[src/rtl/cpu_step_controller.sv]
// Debugger step sequencer: gates the CPU clock enable for one bus cycle, one
// instruction, up to a breakpoint, or until halted, then pulses completion.
module cpu_step_controller #(
    parameter int COUNT_WIDTH    = 24,
    parameter int TIMEOUT_CYCLES = 1000000
) (
    input  logic                   i_clk,
    input  logic                   i_reset_n,
    input  logic                   i_start_step,
    input  logic [1:0]             i_mode,
    input  logic                   i_bp_enable,
    input  logic [15:0]            i_bp_address,
    input  logic                   i_halt,
    input  logic                   i_cpu_sync,
    input  logic [15:0]            i_cpu_address,
    output logic                   o_cpu_clk_en,
    output logic                   o_step_completed,
    output logic                   o_busy,
    output logic [2:0]             o_stop_reason,
    output logic [COUNT_WIDTH-1:0] o_cycle_count
);

    typedef enum logic [1:0] {
        IDLE = 2'd0,
        RUN  = 2'd1,
        DONE = 2'd2
    } state_t;

    localparam logic [COUNT_WIDTH-1:0] TIMEOUT_LIMIT = COUNT_WIDTH'(TIMEOUT_CYCLES);
    localparam logic [COUNT_WIDTH-1:0] COUNT_MAX     = {COUNT_WIDTH{1'b1}};

    state_t                   state_reg;
    logic [1:0]               mode_reg;
    logic                     start_prev_reg;
    logic                     start_armed_reg;
    logic [COUNT_WIDTH-1:0]   count_reg;
    logic [2:0]               reason_reg;
    logic                     completed_reg;
    logic                     busy_reg;

    logic                     started_once;
    logic                     at_boundary;
    logic                     mode_hit;
    logic [2:0]               mode_reason;
    logic                     timeout_hit;
    logic                     stop_cond;
    logic [2:0]               stop_reason;
    logic                     start_detect;

    // A start needs the request to have been seen low since reset, so a
    // request still held high across a reset cannot launch a step.
    assign start_detect = i_start_step && !start_prev_reg && start_armed_reg;

    always_comb begin
        started_once = (count_reg != '0);
        at_boundary  = started_once && i_cpu_sync;
        mode_hit     = 1'b0;
        mode_reason  = 3'd0;
        case (mode_reg)
            2'd0: begin
                mode_hit    = started_once;
                mode_reason = 3'd1;
            end
            2'd1: begin
                mode_hit    = at_boundary;
                mode_reason = 3'd2;
            end
            2'd2: begin
                mode_hit    = at_boundary && i_bp_enable && (i_cpu_address == i_bp_address);
                mode_reason = 3'd3;
            end
            2'd3: begin
                mode_hit    = at_boundary && i_halt;
                mode_reason = 3'd4;
            end
        endcase
        timeout_hit = ((mode_reg == 2'd1) || (mode_reg == 2'd2)) && (count_reg >= TIMEOUT_LIMIT);
        stop_cond   = mode_hit || timeout_hit;
        stop_reason = mode_hit ? mode_reason : 3'd5;
    end

    // Combinational so that the stopping clock never advances the CPU and an
    // asynchronous reset removes the enable immediately.
    assign o_cpu_clk_en     = (state_reg == RUN) && !stop_cond;
    assign o_step_completed = completed_reg;
    assign o_busy           = busy_reg;
    assign o_stop_reason    = reason_reg;
    assign o_cycle_count    = count_reg;

    always_ff @(posedge i_clk or negedge i_reset_n) begin
        if (!i_reset_n) begin
            state_reg       <= IDLE;
            mode_reg        <= 2'd0;
            start_prev_reg  <= 1'b0;
            start_armed_reg <= 1'b0;
            count_reg       <= '0;
            reason_reg      <= 3'd0;
            completed_reg   <= 1'b0;
            busy_reg        <= 1'b0;
        end else begin
            start_prev_reg <= i_start_step;
            if (!i_start_step) begin
                start_armed_reg <= 1'b1;
            end
            completed_reg <= 1'b0;
            case (state_reg)
                IDLE: begin
                    if (start_detect) begin
                        mode_reg   <= i_mode;
                        count_reg  <= '0;
                        reason_reg <= 3'd0;
                        busy_reg   <= 1'b1;
                        state_reg  <= RUN;
                    end
                end
                RUN: begin
                    if (stop_cond) begin
                        reason_reg    <= stop_reason;
                        completed_reg <= 1'b1;
                        state_reg     <= DONE;
                    end else if (count_reg != COUNT_MAX) begin
                        count_reg <= count_reg + 1'b1;
                    end
                end
                DONE: begin
                    busy_reg  <= 1'b0;
                    state_reg <= IDLE;
                end
                default: begin
                    busy_reg  <= 1'b0;
                    state_reg <= IDLE;
                end
            endcase
        end
    end

endmodule

[config.mk]
export PLATFORM = asap7
export DESIGN_NAME = cpu_step_controller
export DESIGN_NICKNAME = d
export VERILOG_FILES = /design/src/rtl/cpu_step_controller.sv
export SDC_FILE = /design/constraint.sdc
export NUM_CORES = 1
export LEC_CHECK = 0
export BUFFER_PORTS_ARGS = -buffer_cell BUFx2_ASAP7_75t_R
export CAP_MARGIN = 15
export CORE_ASPECT_RATIO = 1.5
export CORE_MARGIN = 1
export CORE_UTILIZATION = 25
export CORNER = TC
export CTS_CLUSTER_SIZE = 20
export DETAILED_ROUTE_END_ITERATION = 10
export GPL_TIMING_DRIVEN = 1
export PLACE_DENSITY_LB_ADDON = 0.3
export SYNTH_ARGS = -nofsm -noshare
export SYNTH_HDL_FRONTEND = slang
export SYNTH_SLANG_ARGS = --single-unit
[constraint.sdc]
# times in ps, capacitances in fF
create_clock -name i_clk -period 758 [get_ports i_clk]
set_clock_uncertainty 10 [all_clocks]
set_input_delay 75.8 -clock i_clk [delete_from_list [all_inputs] [get_ports i_clk]]
set_output_delay 75.8 -clock i_clk [all_outputs]
set_load 0.5 [all_outputs]
[After elaboration in Yosys (flattened, before gate mapping)]
Cells that the tools add are included.
Storage, ports and cells
  word-level logic and storage cells: 59
  flip-flop bits (word level): 35
  output and inout bits: 30
Cells by class
  bitwise operators: 1
  muxes and demuxes: 17
  reductions and logical operators: 21
  equality and inequality tests: 10
  add/subtract/negate cells: 1
  magnitude comparators: 1
Operators by type and width (count)
  24-bit 2-to-1 mux: 3
  24-bit case mux with 2 select lines: 1
  24-bit by 1-bit adder with 24-bit output, second input constant: 1
  24-bit by 20-bit >= comparator with 1-bit output, second input constant: 1
  24-bit inequality test, second input constant: 1
  24-bit nonzero test: 1
  16-bit == test: 1
  3-bit case mux with 4 select lines: 1
  3-bit 2-to-1 mux: 3
  1-bit logical AND: 8
  2-bit inequality test, second input constant: 3
  3-bit case mux with 2 select lines: 1
  2-bit AND reduction: 3
  2-bit by 1-bit == test with 1-bit output, second input constant: 2
  2-bit == test, second input constant: 2
  2-bit logical NOT: 2
  2-bit 2-to-1 mux: 2
  1-bit case mux with 4 select lines: 1
  2-bit case mux with 2 select lines: 1
  4-bit AND reduction: 1
  1-bit 2-to-1 mux: 3
  3-bit AND reduction: 1
  1-bit logical NOT: 2
  1-bit logical OR: 2
  other kinds (4): 4

[Depth between registers and ports, before layout]
Gate-level depths: netlist of the first run.
  depth in word-level cells: 8
  mapped depth: 9

[Least setup slack after synthesis of the first run]
No wires, ideal clock.
  path type: reg2reg
  start point: register count_reg[1] (netlist: o_cycle_count[1])
  end point: register count_reg[14] (netlist: o_cycle_count[14])
  stages on the path, launching flop included: 9
  setup time: 18.8 ps
  data arrival time: 359.7 ps
  required time: 729.2 ps
  path buffers: 1
  period minus slack after synthesis: 388.5 ps
  path slack: 369.5 ps
  cells stage by stage: DFFASRHQNx1 > OR5x1 > OR5x1 > OR4x1 > AND3x2 > OAI21x1 > BUFx4f > AO32x1 > OA21x2
On the way
  longest elaborated chain between the ends: 8
  elaborated cells between the ends (all ways): 17
Ends and longest elaborated chain
  start, declared: line 36  | logic [COUNT_WIDTH-1:0] count_reg;
  start signal, assigned: line 122  | count_reg <= count_reg + 1'b1;
  branches (longest 8 deep; another with 24-bit by 1-bit adder with 24-bit output)
Several ways; the timed one is not identified. The select of a mux whose other input is x is not followed.
A chain may end at the register's enable or synchronous reset.

[Worst setup path after layout of the first run]
  start point: register count_reg[0] (netlist: o_cycle_count[0])
  end point: output port o_cpu_clk_en
On the way
  longest elaborated chain between the ends: 8
  elaborated cells between the ends (all ways): 11
Ends and longest elaborated chain
  branches (longest 5 deep; another with 24-bit by 20-bit >= comparator with 1-bit output)
  1-bit logical OR (*): line 78  | stop_cond = mode_hit || timeout_hit;
  1-bit logical NOT (*): line 84  | assign o_cpu_clk_en = (state_reg == RUN) && !stop_cond;
  1-bit logical AND (*): line 84
  end, declared: line 16  | output logic o_cpu_clk_en,
Every way passes the cells marked *.

==> impl_results.md, run 1 <==
- Result of the run: completed
- Setup slack of the most critical reg-to-reg path: 319 ps
- H-tree level count: 2
- Flip-flop and latch count after synthesis: 35
- Number of library cell types mapped by synthesis: 33
- Full die area: between 150 and 200 um2
- Post-Route Setup TNS: 0 ps
- Placement Rows: 52
- Initial core utilization: 0.2560
- Layout overhead on the synthesized area: 27.77%
- Critical path data arrival time: 359 ps
- Buffer depth of the longest clock path: 2
- Count of nets left with antenna violations after detail routing: 0
- Pin count of the biggest net entering global routing: 36
- Biggest fanout along the worst timing path: 9
- Actual slew at the worst max-slew pin: between 150 and 200 ps
- Via count of the first global-routing pass: 2702
- Final setup fails: 0
- Via-per-instance ratio: 6.052
- Initial DRC Count: just over 80
- Cell count after placement: 450
- Final cell utilization of the core: 0.3271
- Count of placed standard cells in the final layout, fillers left out: 458
- Worst path required time: 672 ps
- Hold buffer count at cts: 0
- Buffer type at the clock tree root: BUFx4_ASAP7_75t_R
- Crit Path Class: reg -> out
- TritonCTS clock tree: done
- Largest register FFs: 24
- Clock network latency to the later pin of the worst-skew pair: between 50 and 60 ps
- Sequential share of the synthesized area: 0.3906
- Die height: 16.28 um
- Clock input transition at the sequential cells of the worst setup and hold paths: roughly 24 ps
- Pwr dens: 4255 nW/um2
- Post-Synthesis Cell Area: 33.97 um2
- Ratio of cells with drive above 1 in the final layout: 0.4181
- Final min period: 444.4 ps
- Port bufs: a little under 70
- Post-place setup slack: about 330 ps
- Die W: 11.52 um
- Global Route Usage Sum: 0.05491
- Most common library cell in the layout ignoring fill and taps: BUFx2_ASAP7_75t_R
- Number of sinks handled by clock tree synthesis: 35
- I/O pin count: 70
- Total vias in the final route: 2772
- Final Hold Vio Count: 0
- Detailed-route wire length: approximately 840 um
- Final weighted congestion in routability-driven placement: 0.5548
- Hold Worst Slack: 10.18 ps
- Placeable core region: 132.7 um2
- Synth Warn #: 1
- Final cycle utilization of the critical path: 0.5863
- Detailed Place HPWL: around 640 um
- Final WS setup: 313.6 ps
- Startpoint type of the worst setup path: flip-flop
- Worst VDD drop: 1.205 mV
- Relative slew margins: 0.3924
- Initial DRT Pass Iterations: 2
- Gate count of the mapped netlist: roughly 250
- Num CTS Buffers: 5
- Number of pins with negative max-slew slack in the final report: 0
- Drt wl/cell: 1.825 um
- Post-route M2 wirelength: 303 um
- Worst Hold Class: in -> reg
- DRC violation count after routing: 0
- Antenna Diode Count: 0
- Total gr overflow: 0
- Upper clock frequency limit: 2250 MHz
- Post-CTS setup-driven buffer insertion count: 0
- MaxCap Viol Count: 0
- Unrepaired setup endpoints after global routing: no
- Synthesized area per cell: between 0.1 and 0.15 um2
- Wire length of the first global-routing pass: 1335 um
- Detail Route M3 WL: 429 um
- Crit. End Element: output port
- Filler Cells Inserted: between 600 and 700
- Top layer reached by signal wires: M5
- Most used cells in the layout excluding fill and tap cells: BUFx2_ASAP7_75t_R, INVx1_ASAP7_75t_R, DFFASRHQNx1_ASAP7_75t_R, TIEHIx1_ASAP7_75t_R, AND3x1_ASAP7_75t_R
- Cell leakage power: 32.48 nW
- CTS resizes: 0
- M4 Wirelength: 84 um
- Total number of nets in the final design: 393
==> final timing paths <==
path | from | to | cells after the start
worst max-delay path | o_cycle_count[0] | o_cpu_clk_en | 6
worst min-delay path | i_start_step | start_prev_reg | 1
worst max register to register | o_cycle_count[0] | o_cycle_count[11] | 7
worst min register to register | start_armed_reg | start_armed_reg | 1
max in group asynchronous | i_reset_n | o_cycle_count[0] | 1
min in group asynchronous | i_reset_n | o_cycle_count[6] | 1
==> worst max-delay path: stages, from the launching register on <==
cell	delay, ps
DFFASRHQNx1_ASAP7_75t_R	85
AND4x1_ASAP7_75t_R	39
AND5x1_ASAP7_75t_R	43
AND4x1_ASAP7_75t_R	56
OA21x2_ASAP7_75t_R	36
AND2x2_ASAP7_75t_R	23
BUFx2_ASAP7_75t_R	18
==> cells in the mapped netlist <==
| cell | number | area share |
|---|---|---|
| AND3x2_ASAP7_75t_R | 1 | 0.0030 |
| INVx1_ASAP7_75t_R | 41 | 0.053 |
| AND2x2_ASAP7_75t_R | 7 | 0.018 |
| AO21x2_ASAP7_75t_R | 11 | 0.033 |
| AO221x1_ASAP7_75t_R | 1 | 0.0043 |
| OR3x1_ASAP7_75t_R | 9 | 0.023 |
| XNOR2x2_ASAP7_75t_R | 17 | 0.080 |
| BUFx6f_ASAP7_75t_R | 3 | 0.013 |
| AO33x2_ASAP7_75t_R | 1 | 0.0043 |
| DFFASRHQNx1_ASAP7_75t_R | 35 | 0.39 |
| BUFx3_ASAP7_75t_R | 1 | 0.0026 |
| OAI21x1_ASAP7_75t_R | 4 | 0.014 |
| BUFx2_ASAP7_75t_R | 5 | 0.011 |
| OA211x2_ASAP7_75t_R | 13 | 0.045 |
| OR2x2_ASAP7_75t_R | 10 | 0.026 |
| NOR2x1_ASAP7_75t_R | 10 | 0.026 |
| AOI21x1_ASAP7_75t_R | 3 | 0.010 |
| OA21x2_ASAP7_75t_R | 9 | 0.027 |
| OA22x2_ASAP7_75t_R | 1 | 0.0043 |
| AO22x1_ASAP7_75t_R | 1 | 0.0039 |
| OR4x1_ASAP7_75t_R | 10 | 0.030 |
| OA31x2_ASAP7_75t_R | 1 | 0.0064 |
| NOR3x1_ASAP7_75t_R | 2 | 0.0094 |
| NAND2x1_ASAP7_75t_R | 5 | 0.013 |
| AO21x1_ASAP7_75t_R | 10 | 0.026 |
| TIEHIx1_ASAP7_75t_R | 1 | 0.0013 |
| AND3x1_ASAP7_75t_R | 18 | 0.046 |
| AND5x1_ASAP7_75t_R | 3 | 0.010 |
| BUFx4f_ASAP7_75t_R | 1 | 0.0034 |
| AOI211x1_ASAP7_75t_R | 1 | 0.0052 |
| AND4x1_ASAP7_75t_R | 9 | 0.027 |
| AO32x1_ASAP7_75t_R | 4 | 0.014 |
| OR5x1_ASAP7_75t_R | 5 | 0.017 |
==> cell families after synthesis <==
group	count (synthesis)	share of synthesized area
buffers and inverters	51	0.08240
XOR/XNOR	17	0.08026
AND/OR/NAND/NOR	89	0.2489
flip-flops	35	0.3906
other	1	0.001288
AO/OA/AOI/OAI	60	0.1966
==> cell type report <==
type | count | area, um2 | area share
Inverter | 41 | 1.793 | 0.04132
Tie cell | 35 | 1.531 | 0.03527
Multi-Input combinational cell | 166 | 17.86 | 0.4115
Clock inverter | 2 | 0.1750 | 0.004031
Clock buffer | 6 | 0.7144 | 0.01646
Tap cell | 104 | 3.033 | 0.06987
Timing Repair Buffer | 69 | 5.030 | 0.1159
Sequential cell | 35 | 13.27 | 0.3057
==> routing by layer <==
metal,global-route usage,vias to the layer above
M7,0,-
M6,0,0
M5,0.01420,0
M4,0.02687,24
M3,0.1160,157
M2,0.1095,1538
M1,-,1053
==> stage by stage <==
stage | total power [mW] | cell area [um2]
4_1_cts | 0.1856 | 43.40
6_report | 0.1847 | 43.40
5_1_grt | 0.1930 | 43.40
2_1_floorplan | 0.1341 | 35.46
3_5_place_dp | 0.1466 | 42.52
3_3_place_gp | 0.1464 | 42.52
==> power breakdown <==
group	leakage, nW	internal, mW	switching (mW)	total [mW]
clock	1.11	0.0188	0.0206	0.0394
combinational	26.1	0.0381	0.0497	0.0879
sequential	5.27	0.0485	0.00885	0.0574
total	32.5	0.105	0.0792	0.185
Power figures use the tool's default switching activity.
==> inputs of run 2 (changes only) <==
- clock period: 758 -> 440 ps (I/O delays scaled with it)
==> impl_results.md, run 2 (synthesis results as in run 1) <==
- Total vias in the final route: 2758
- Number of sinks handled by clock tree synthesis: 35
- Final cycle utilization of the critical path: 0.9433
- Clock network latency to the later pin of the worst-skew pair: 57 ps
- Largest register FFs: 24
- Layer with the highest usage after global routing: M3
- Buffer type at the clock tree root: BUFx4_ASAP7_75t_R
- H-tree level count: 2
- Full die area: 187.5 um2
- Area of all sequential standard cells: 13.27 um2
- Relative slew margins: 0.5063
- Number of pins with negative max-slew slack in the final report: 0
- Drt wl/cell: roughly 1.8 um
- MaxCap Viol Count: 0
- Total gr overflow: 0
- Num CTS Buffers: 5
- Critical R2R Capture: o_cycle_count[15]
- Critical path data arrival time: 361 ps
- Worst Hold Class: in -> async
- I/O pin count: 70
- FF-to-FF Start: o_cycle_count[3]
- Worst VDD drop: 1.929 mV
- Die W: approximately 12 um
- Final min period: 415.1 ps
- Wire length of the first global-routing pass: 1344 um
- Pin count of the biggest net entering global routing: 36
- DRC violation count after routing: 0
- Setup slack of the most critical reg-to-reg path: approximately 40 ps
- Fraction of power spent switching nets: 0.4326
- Final setup fails: 0
- Cell area after placement: 43.19 um2
- Via count of the first global-routing pass: 2717
- Global Route Usage Sum: 0.05552
- Antenna Diode Count: 0
- Biggest fanout along the worst timing path: 7
- Filler Cells Inserted: 696
- Placement Rows: 52
- Die height: 16.28 um
- Port bufs: 69
- Crit Path Class: reg -> out
- Power dissipated by switching net loads: 0.1384 mW
- Post-Route Setup TNS: 0 ps
- Ratio of cells with drive above 1 in the final layout: 0.4341
- Unrepaired setup endpoints after global routing: no
- Final cell area excluding filler cells: 44.15 um2
- Most used cells in the layout excluding fill and tap cells: BUFx2_ASAP7_75t_R, INVx1_ASAP7_75t_R, DFFASRHQNx1_ASAP7_75t_R, TIEHIx1_ASAP7_75t_R, AND3x1_ASAP7_75t_R
- Final weighted congestion in routability-driven placement: 0.5613
- Initial DRT Pass Iterations: 4
- Placeable core region: between 100 and 150 um2
- Area used by multi-input combinational logic: 17.86 um2
- Pint: about 0.18 mW
- Layout overhead on the synthesized area: 29.96%
- Count of nets left with antenna violations after detail routing: 0
- Sequential share of power: 0.298
- Combinational group share of total power: 0.519
- Detailed-route wire length: 842 um
- Via-per-instance ratio: 5.893
- Post-CTS setup-driven buffer insertion count: 0
- Worst path required time: slightly below 400 ps
- Pwr dens: 7245 nW/um2
- Clock input transition at the sequential cells of the worst setup and hold paths: 23 ps
- Final Hold Vio Count: 0
- Upper clock frequency limit: 2409 MHz
- M2 track demand over resource: 0.1056
- Cell leakage power: 33.69 nW
- Startpoint type of the worst setup path: flip-flop
- Clk pwr share: 0.182
- Total number of nets in the final design: 403
- Buffer depth of the longest clock path: 2
- Result of the run: completed
- Initial DRC Count: 82
- M3 Track Usage GR: 0.1220
- Most common library cell in the layout ignoring fill and taps: BUFx2_ASAP7_75t_R
- Length in cells of the worst reg-to-reg path: 8
- TritonCTS clock tree: done
- M4 Usage GRT: 0.02603
- Detailed Place HPWL: 667.4 um
- Crit. End Element: output port
- Initial core utilization: 0.2560
- Actual slew at the worst max-slew pin: about 160 ps
==> run 2: changes by cell type in the layout (fill, tap and decap cells not counted) <==
cell | previous run | this run
BUFx6f_ASAP7_75t_R | 0 | 1
INVx5_ASAP7_75t_R | 1 | 0
INVx3_ASAP7_75t_R | 1 | 2
BUFx3_ASAP7_75t_R | 0 | 6
INVx4_ASAP7_75t_R | 0 | 1
BUFx2_ASAP7_75t_R | 69 | 72
BUFx10_ASAP7_75t_R | 1 | 0
==> run 2: through the flow <==
| step | power [mW] | cells | setup slack, ps | hold slack, ps | utilization |
|---|---|---|---|---|---|
| 6_report | 0.3198 | 468 | 24.93 | 0.8592 | 0.3327 |
| 5_1_grt | 0.3354 | 468 | 12.99 | 5.123 | 0.3327 |
| 4_1_cts | 0.3223 | 468 | 23.54 | 4.132 | 0.3327 |
| 3_5_place_dp | 0.2638 | 457 | 45.88 | 43.00 | 0.3255 |
| 3_3_place_gp | 0.2626 | 457 | 49.00 | 42.65 | 0.3255 |
| 2_1_floorplan | 0.2310 | 287 | 51.51 | 12.84 | - |
==> run 2: worst max-delay path by stage <==
stage / startpoint / endpoint / slack [ps] / cells past startpoint
after floorplan: o_cycle_count[1] / o_cycle_count[14] / 52 / 8
after global placement: o_cycle_count[19] / o_cycle_count[16] / 49 / 8
after detailed placement: o_cycle_count[16] / o_cycle_count[15] / 46 / 8
after CTS: o_cycle_count[1] / o_cpu_clk_en / 24 / 7
after global routing: o_cycle_count[1] / o_cpu_clk_en / 13 / 7
final: o_cycle_count[1] / o_cpu_clk_en / 25 / 7
==> run 2: critical path, cell delays in order (launching register included) <==
cell	delay, ps
DFFASRHQNx1_ASAP7_75t_R	65
BUFx3_ASAP7_75t_R	29
AND4x1_ASAP7_75t_R	31
AND5x1_ASAP7_75t_R	42
AND4x1_ASAP7_75t_R	55
OA21x2_ASAP7_75t_R	37
AND2x2_ASAP7_75t_R	24
BUFx2_ASAP7_75t_R	18
==> run 2: power by group through the flow <==
stage | Sequential, mW | Combinational, mW | Clock (mW)
6_report | 0.0954 | 0.166 | 0.0583
5_1_grt | 0.0964 | 0.176 | 0.0626
4_1_cts | 0.0955 | 0.167 | 0.0594
3_5_place_dp | 0.0976 | 0.166 | 0
3_3_place_gp | 0.0973 | 0.165 | 0
2_1_floorplan | 0.0960 | 0.135 | 0
==> run 2: metal layers <==
| metal | routed length, um | vias up |
|---|---|---|
| M7 | 0 | - |
| M6 | 0 | 0 |
| M5 | 22 | 0 |
| M4 | 73 | 26 |
| M3 | 442 | 127 |
| M2 | 304 | 1532 |
| M1 | - | 1073 |
==> run 2: cell type report <==
type                    instances  share of cell area
repair buffers                 79              0.1341
clock inverters                 3            0.005284
multi-input cells             166              0.4046
tie cells                      35             0.03468
inverters                      41             0.04062
clock buffers                   5             0.01156
well taps                     104             0.06869
flip-flops and latches         35              0.3005
==> run 2: repair_timing <==
action | CTS | global route
hold buffers | 3 | 0
gates resized for setup | 0 | 0
endpoints found under the setup margin | 0 | 0
hold endpoints to repair | 2 | 0
==> inputs of run 3 (changes only) <==
- REMOVE_ABC_BUFFERS: unset -> 1
==> impl_results.md, run 3 (synthesis results as in run 1) <==
- Result of the run: completed
- Post-Route Setup TNS: 0 ps
- Number of sinks handled by clock tree synthesis: 35
- Drt wl/cell: ~1.8 um
- Initial DRC Count: 40
- Layout overhead on the synthesized area: 29.92%
- Via-per-instance ratio: 5.849
- Setup slack of the most critical reg-to-reg path: 41 ps
- Critical path cell sequence: BUFx3 -> AND4x1 -> AND5x1 -> AND4x1 -> OA21x2 -> AND2x2 -> BUFx2
- Buffer type at the clock tree root: BUFx4_ASAP7_75t_R
- Detail Route M3 WL: roughly 440 um
- Cell repeated most along the worst path: AND4x1_ASAP7_75t_R
- Detailed Place HPWL: 663.1 um
- Number of pins with negative max-slew slack in the final report: 0
- Total vias in the final route: 2720
- Crit path from: o_cycle_count[0]
- Relative slew margins: 0.3843
- Post-place setup slack: 45.08 ps
- Die height: 16.28 um
- Final cycle utilization of the critical path: 0.9348
- Post-route M2 wirelength: ~300 um
- Global Route Usage Sum: 0.05565
- Worst path required time: 386 ps
- I/O pin count: 70
- Initial DRT Pass Iterations: 4
- Final Hold Vio Count: 0
- Port bufs: 69
- Pwr dens: 7471 nW/um2
- Final weighted congestion in routability-driven placement: between 0.5 and 0.6
- CP top delay family: simple AND/OR/NAND/NOR gates
- Final setup fails: 0
- Filler Cells Inserted: 676
- Count of placed standard cells in the final layout, fillers left out: 465
- Worst path depth: 7
- M4 Wirelength: roughly 79 um
- Critical R2R Capture: o_cycle_count[17]
- CTS resizes: 0
- Area of all sequential standard cells: 13.27 um2
- Full die area: between 150 and 200 um2
- Number of buffers and inverters on the critical path: 2
- Worst Hold Class: in -> async
- Final cell utilization of the core: 0.3326
- Total gr overflow: 0
- Cell area after placement: 43.10 um2
- Antenna Diode Count: 0
- Length in cells of the worst reg-to-reg path: 8
- Initial core utilization: 0.2560
- FF-to-FF Start: o_cycle_count[3]
- Max stage delay on crit path: 63 ps
- DRC violation count after routing: 0
- Count of nets left with antenna violations after detail routing: 0
- Ratio of cells with drive above 1 in the final layout: 0.4294
- Clock input transition at the sequential cells of the worst setup and hold paths: 23 ps
- Upper clock frequency limit: 2431 MHz
- Startpoint type of the worst setup path: flip-flop
- Unrepaired setup endpoints after global routing: no
- Worst VDD drop: 1.921 mV
- Critical path data arrival time: 357 ps
- Hold buffer count at cts: 2
- Crit Path Class: reg -> out
- Post-CTS setup-driven buffer insertion count: 0
- Placeable core region: 132.7 um2
- Area used by multi-input combinational logic: 17.86 um2
- Actual slew at the worst max-slew pin: around 200 ps
- Pin count of the biggest net entering global routing: 36
- Largest register FFs: 24
- H-tree level count: 2
- Buffer depth of the longest clock path: 2
- TritonCTS clock tree: done
- Final cell area excluding filler cells: 44.13 um2
- Placement Rows: 52
- Most used cells in the layout excluding fill and tap cells: BUFx2_ASAP7_75t_R, INVx1_ASAP7_75t_R, DFFASRHQNx1_ASAP7_75t_R, TIEHIx1_ASAP7_75t_R, AND3x1_ASAP7_75t_R
- Final min period: 411.3 ps
- Most common library cell in the layout ignoring fill and taps: BUFx2_ASAP7_75t_R
- Cell count after placement: roughly 460
- Capture point of the critical path: o_cpu_clk_en
- Biggest fanout along the worst timing path: 8
- Clock network latency to the later pin of the worst-skew pair: 56 ps
- Num CTS Buffers: 5
- Crit. End Element: output port
- Total number of nets in the final design: 401
- Die W: 11.52 um
- MaxCap Viol Count: 0
- Wire length of the first global-routing pass: around 1300 um
- Via count of the first global-routing pass: 2677
- Detailed-route wire length: 842 um
- Final WS setup: between 20 and 30 ps
- Slowest cell on the critical path: DFFASRHQNx1_ASAP7_75t_R
- Cell leakage power: ~34 nW
## run 3: cell type report
| cell class | count | share of cell area |
|---|---|---|
| Multi-Input combinational cell | 166 | 0.4047 |
| Timing Repair Buffer | 77 | 0.1305 |
| Tie cell | 35 | 0.03469 |
| Sequential cell | 35 | 0.3006 |
| Inverter | 41 | 0.04063 |
| Tap cell | 104 | 0.06871 |
| Clock buffer | 7 | 0.02015 |
## run 3: worst min-delay path by stage
stage / start / to / slack, ps / cells past startpoint
after CTS: i_start_step / start_armed_reg / 2 / 3
after global placement: i_start_step / start_prev_reg / 43 / 1
after detailed placement: i_start_step / start_prev_reg / 43 / 1
after global routing: i_start_step / start_armed_reg / 2 / 3
after floorplan: i_reset_n / mode_reg[0] / 13 / 0
final: i_reset_n / o_cycle_count[11] / 0.8 / 1
## run 3: power by group
| group | switching (mW) | internal (mW) |
|---|---|---|
| logic | 0.0927 | 0.0738 |
| registers | 0.0104 | 0.0837 |
| clock network | 0.0315 | 0.0376 |
| total | 0.135 | 0.195 |
## run 3: metal layers
layer | global-route usage | part of all wire
M2 | 0.1059 | 0.35
M3 | 0.1233 | 0.53
M4 | 0.02497 | 0.094
M5 | 0.01464 | 0.025
M6 | 0 | 0
M7 | 0 | 0
## run 3: per-stage QoR
stage	power (mW)	hold slack, ps
2_1_floorplan	0.2123	12.84
3_3_place_gp	0.2624	42.64
3_5_place_dp	0.2628	42.91
4_1_cts	0.3318	2.215
5_1_grt	0.3439	1.776
6_report	0.3297	0.7593
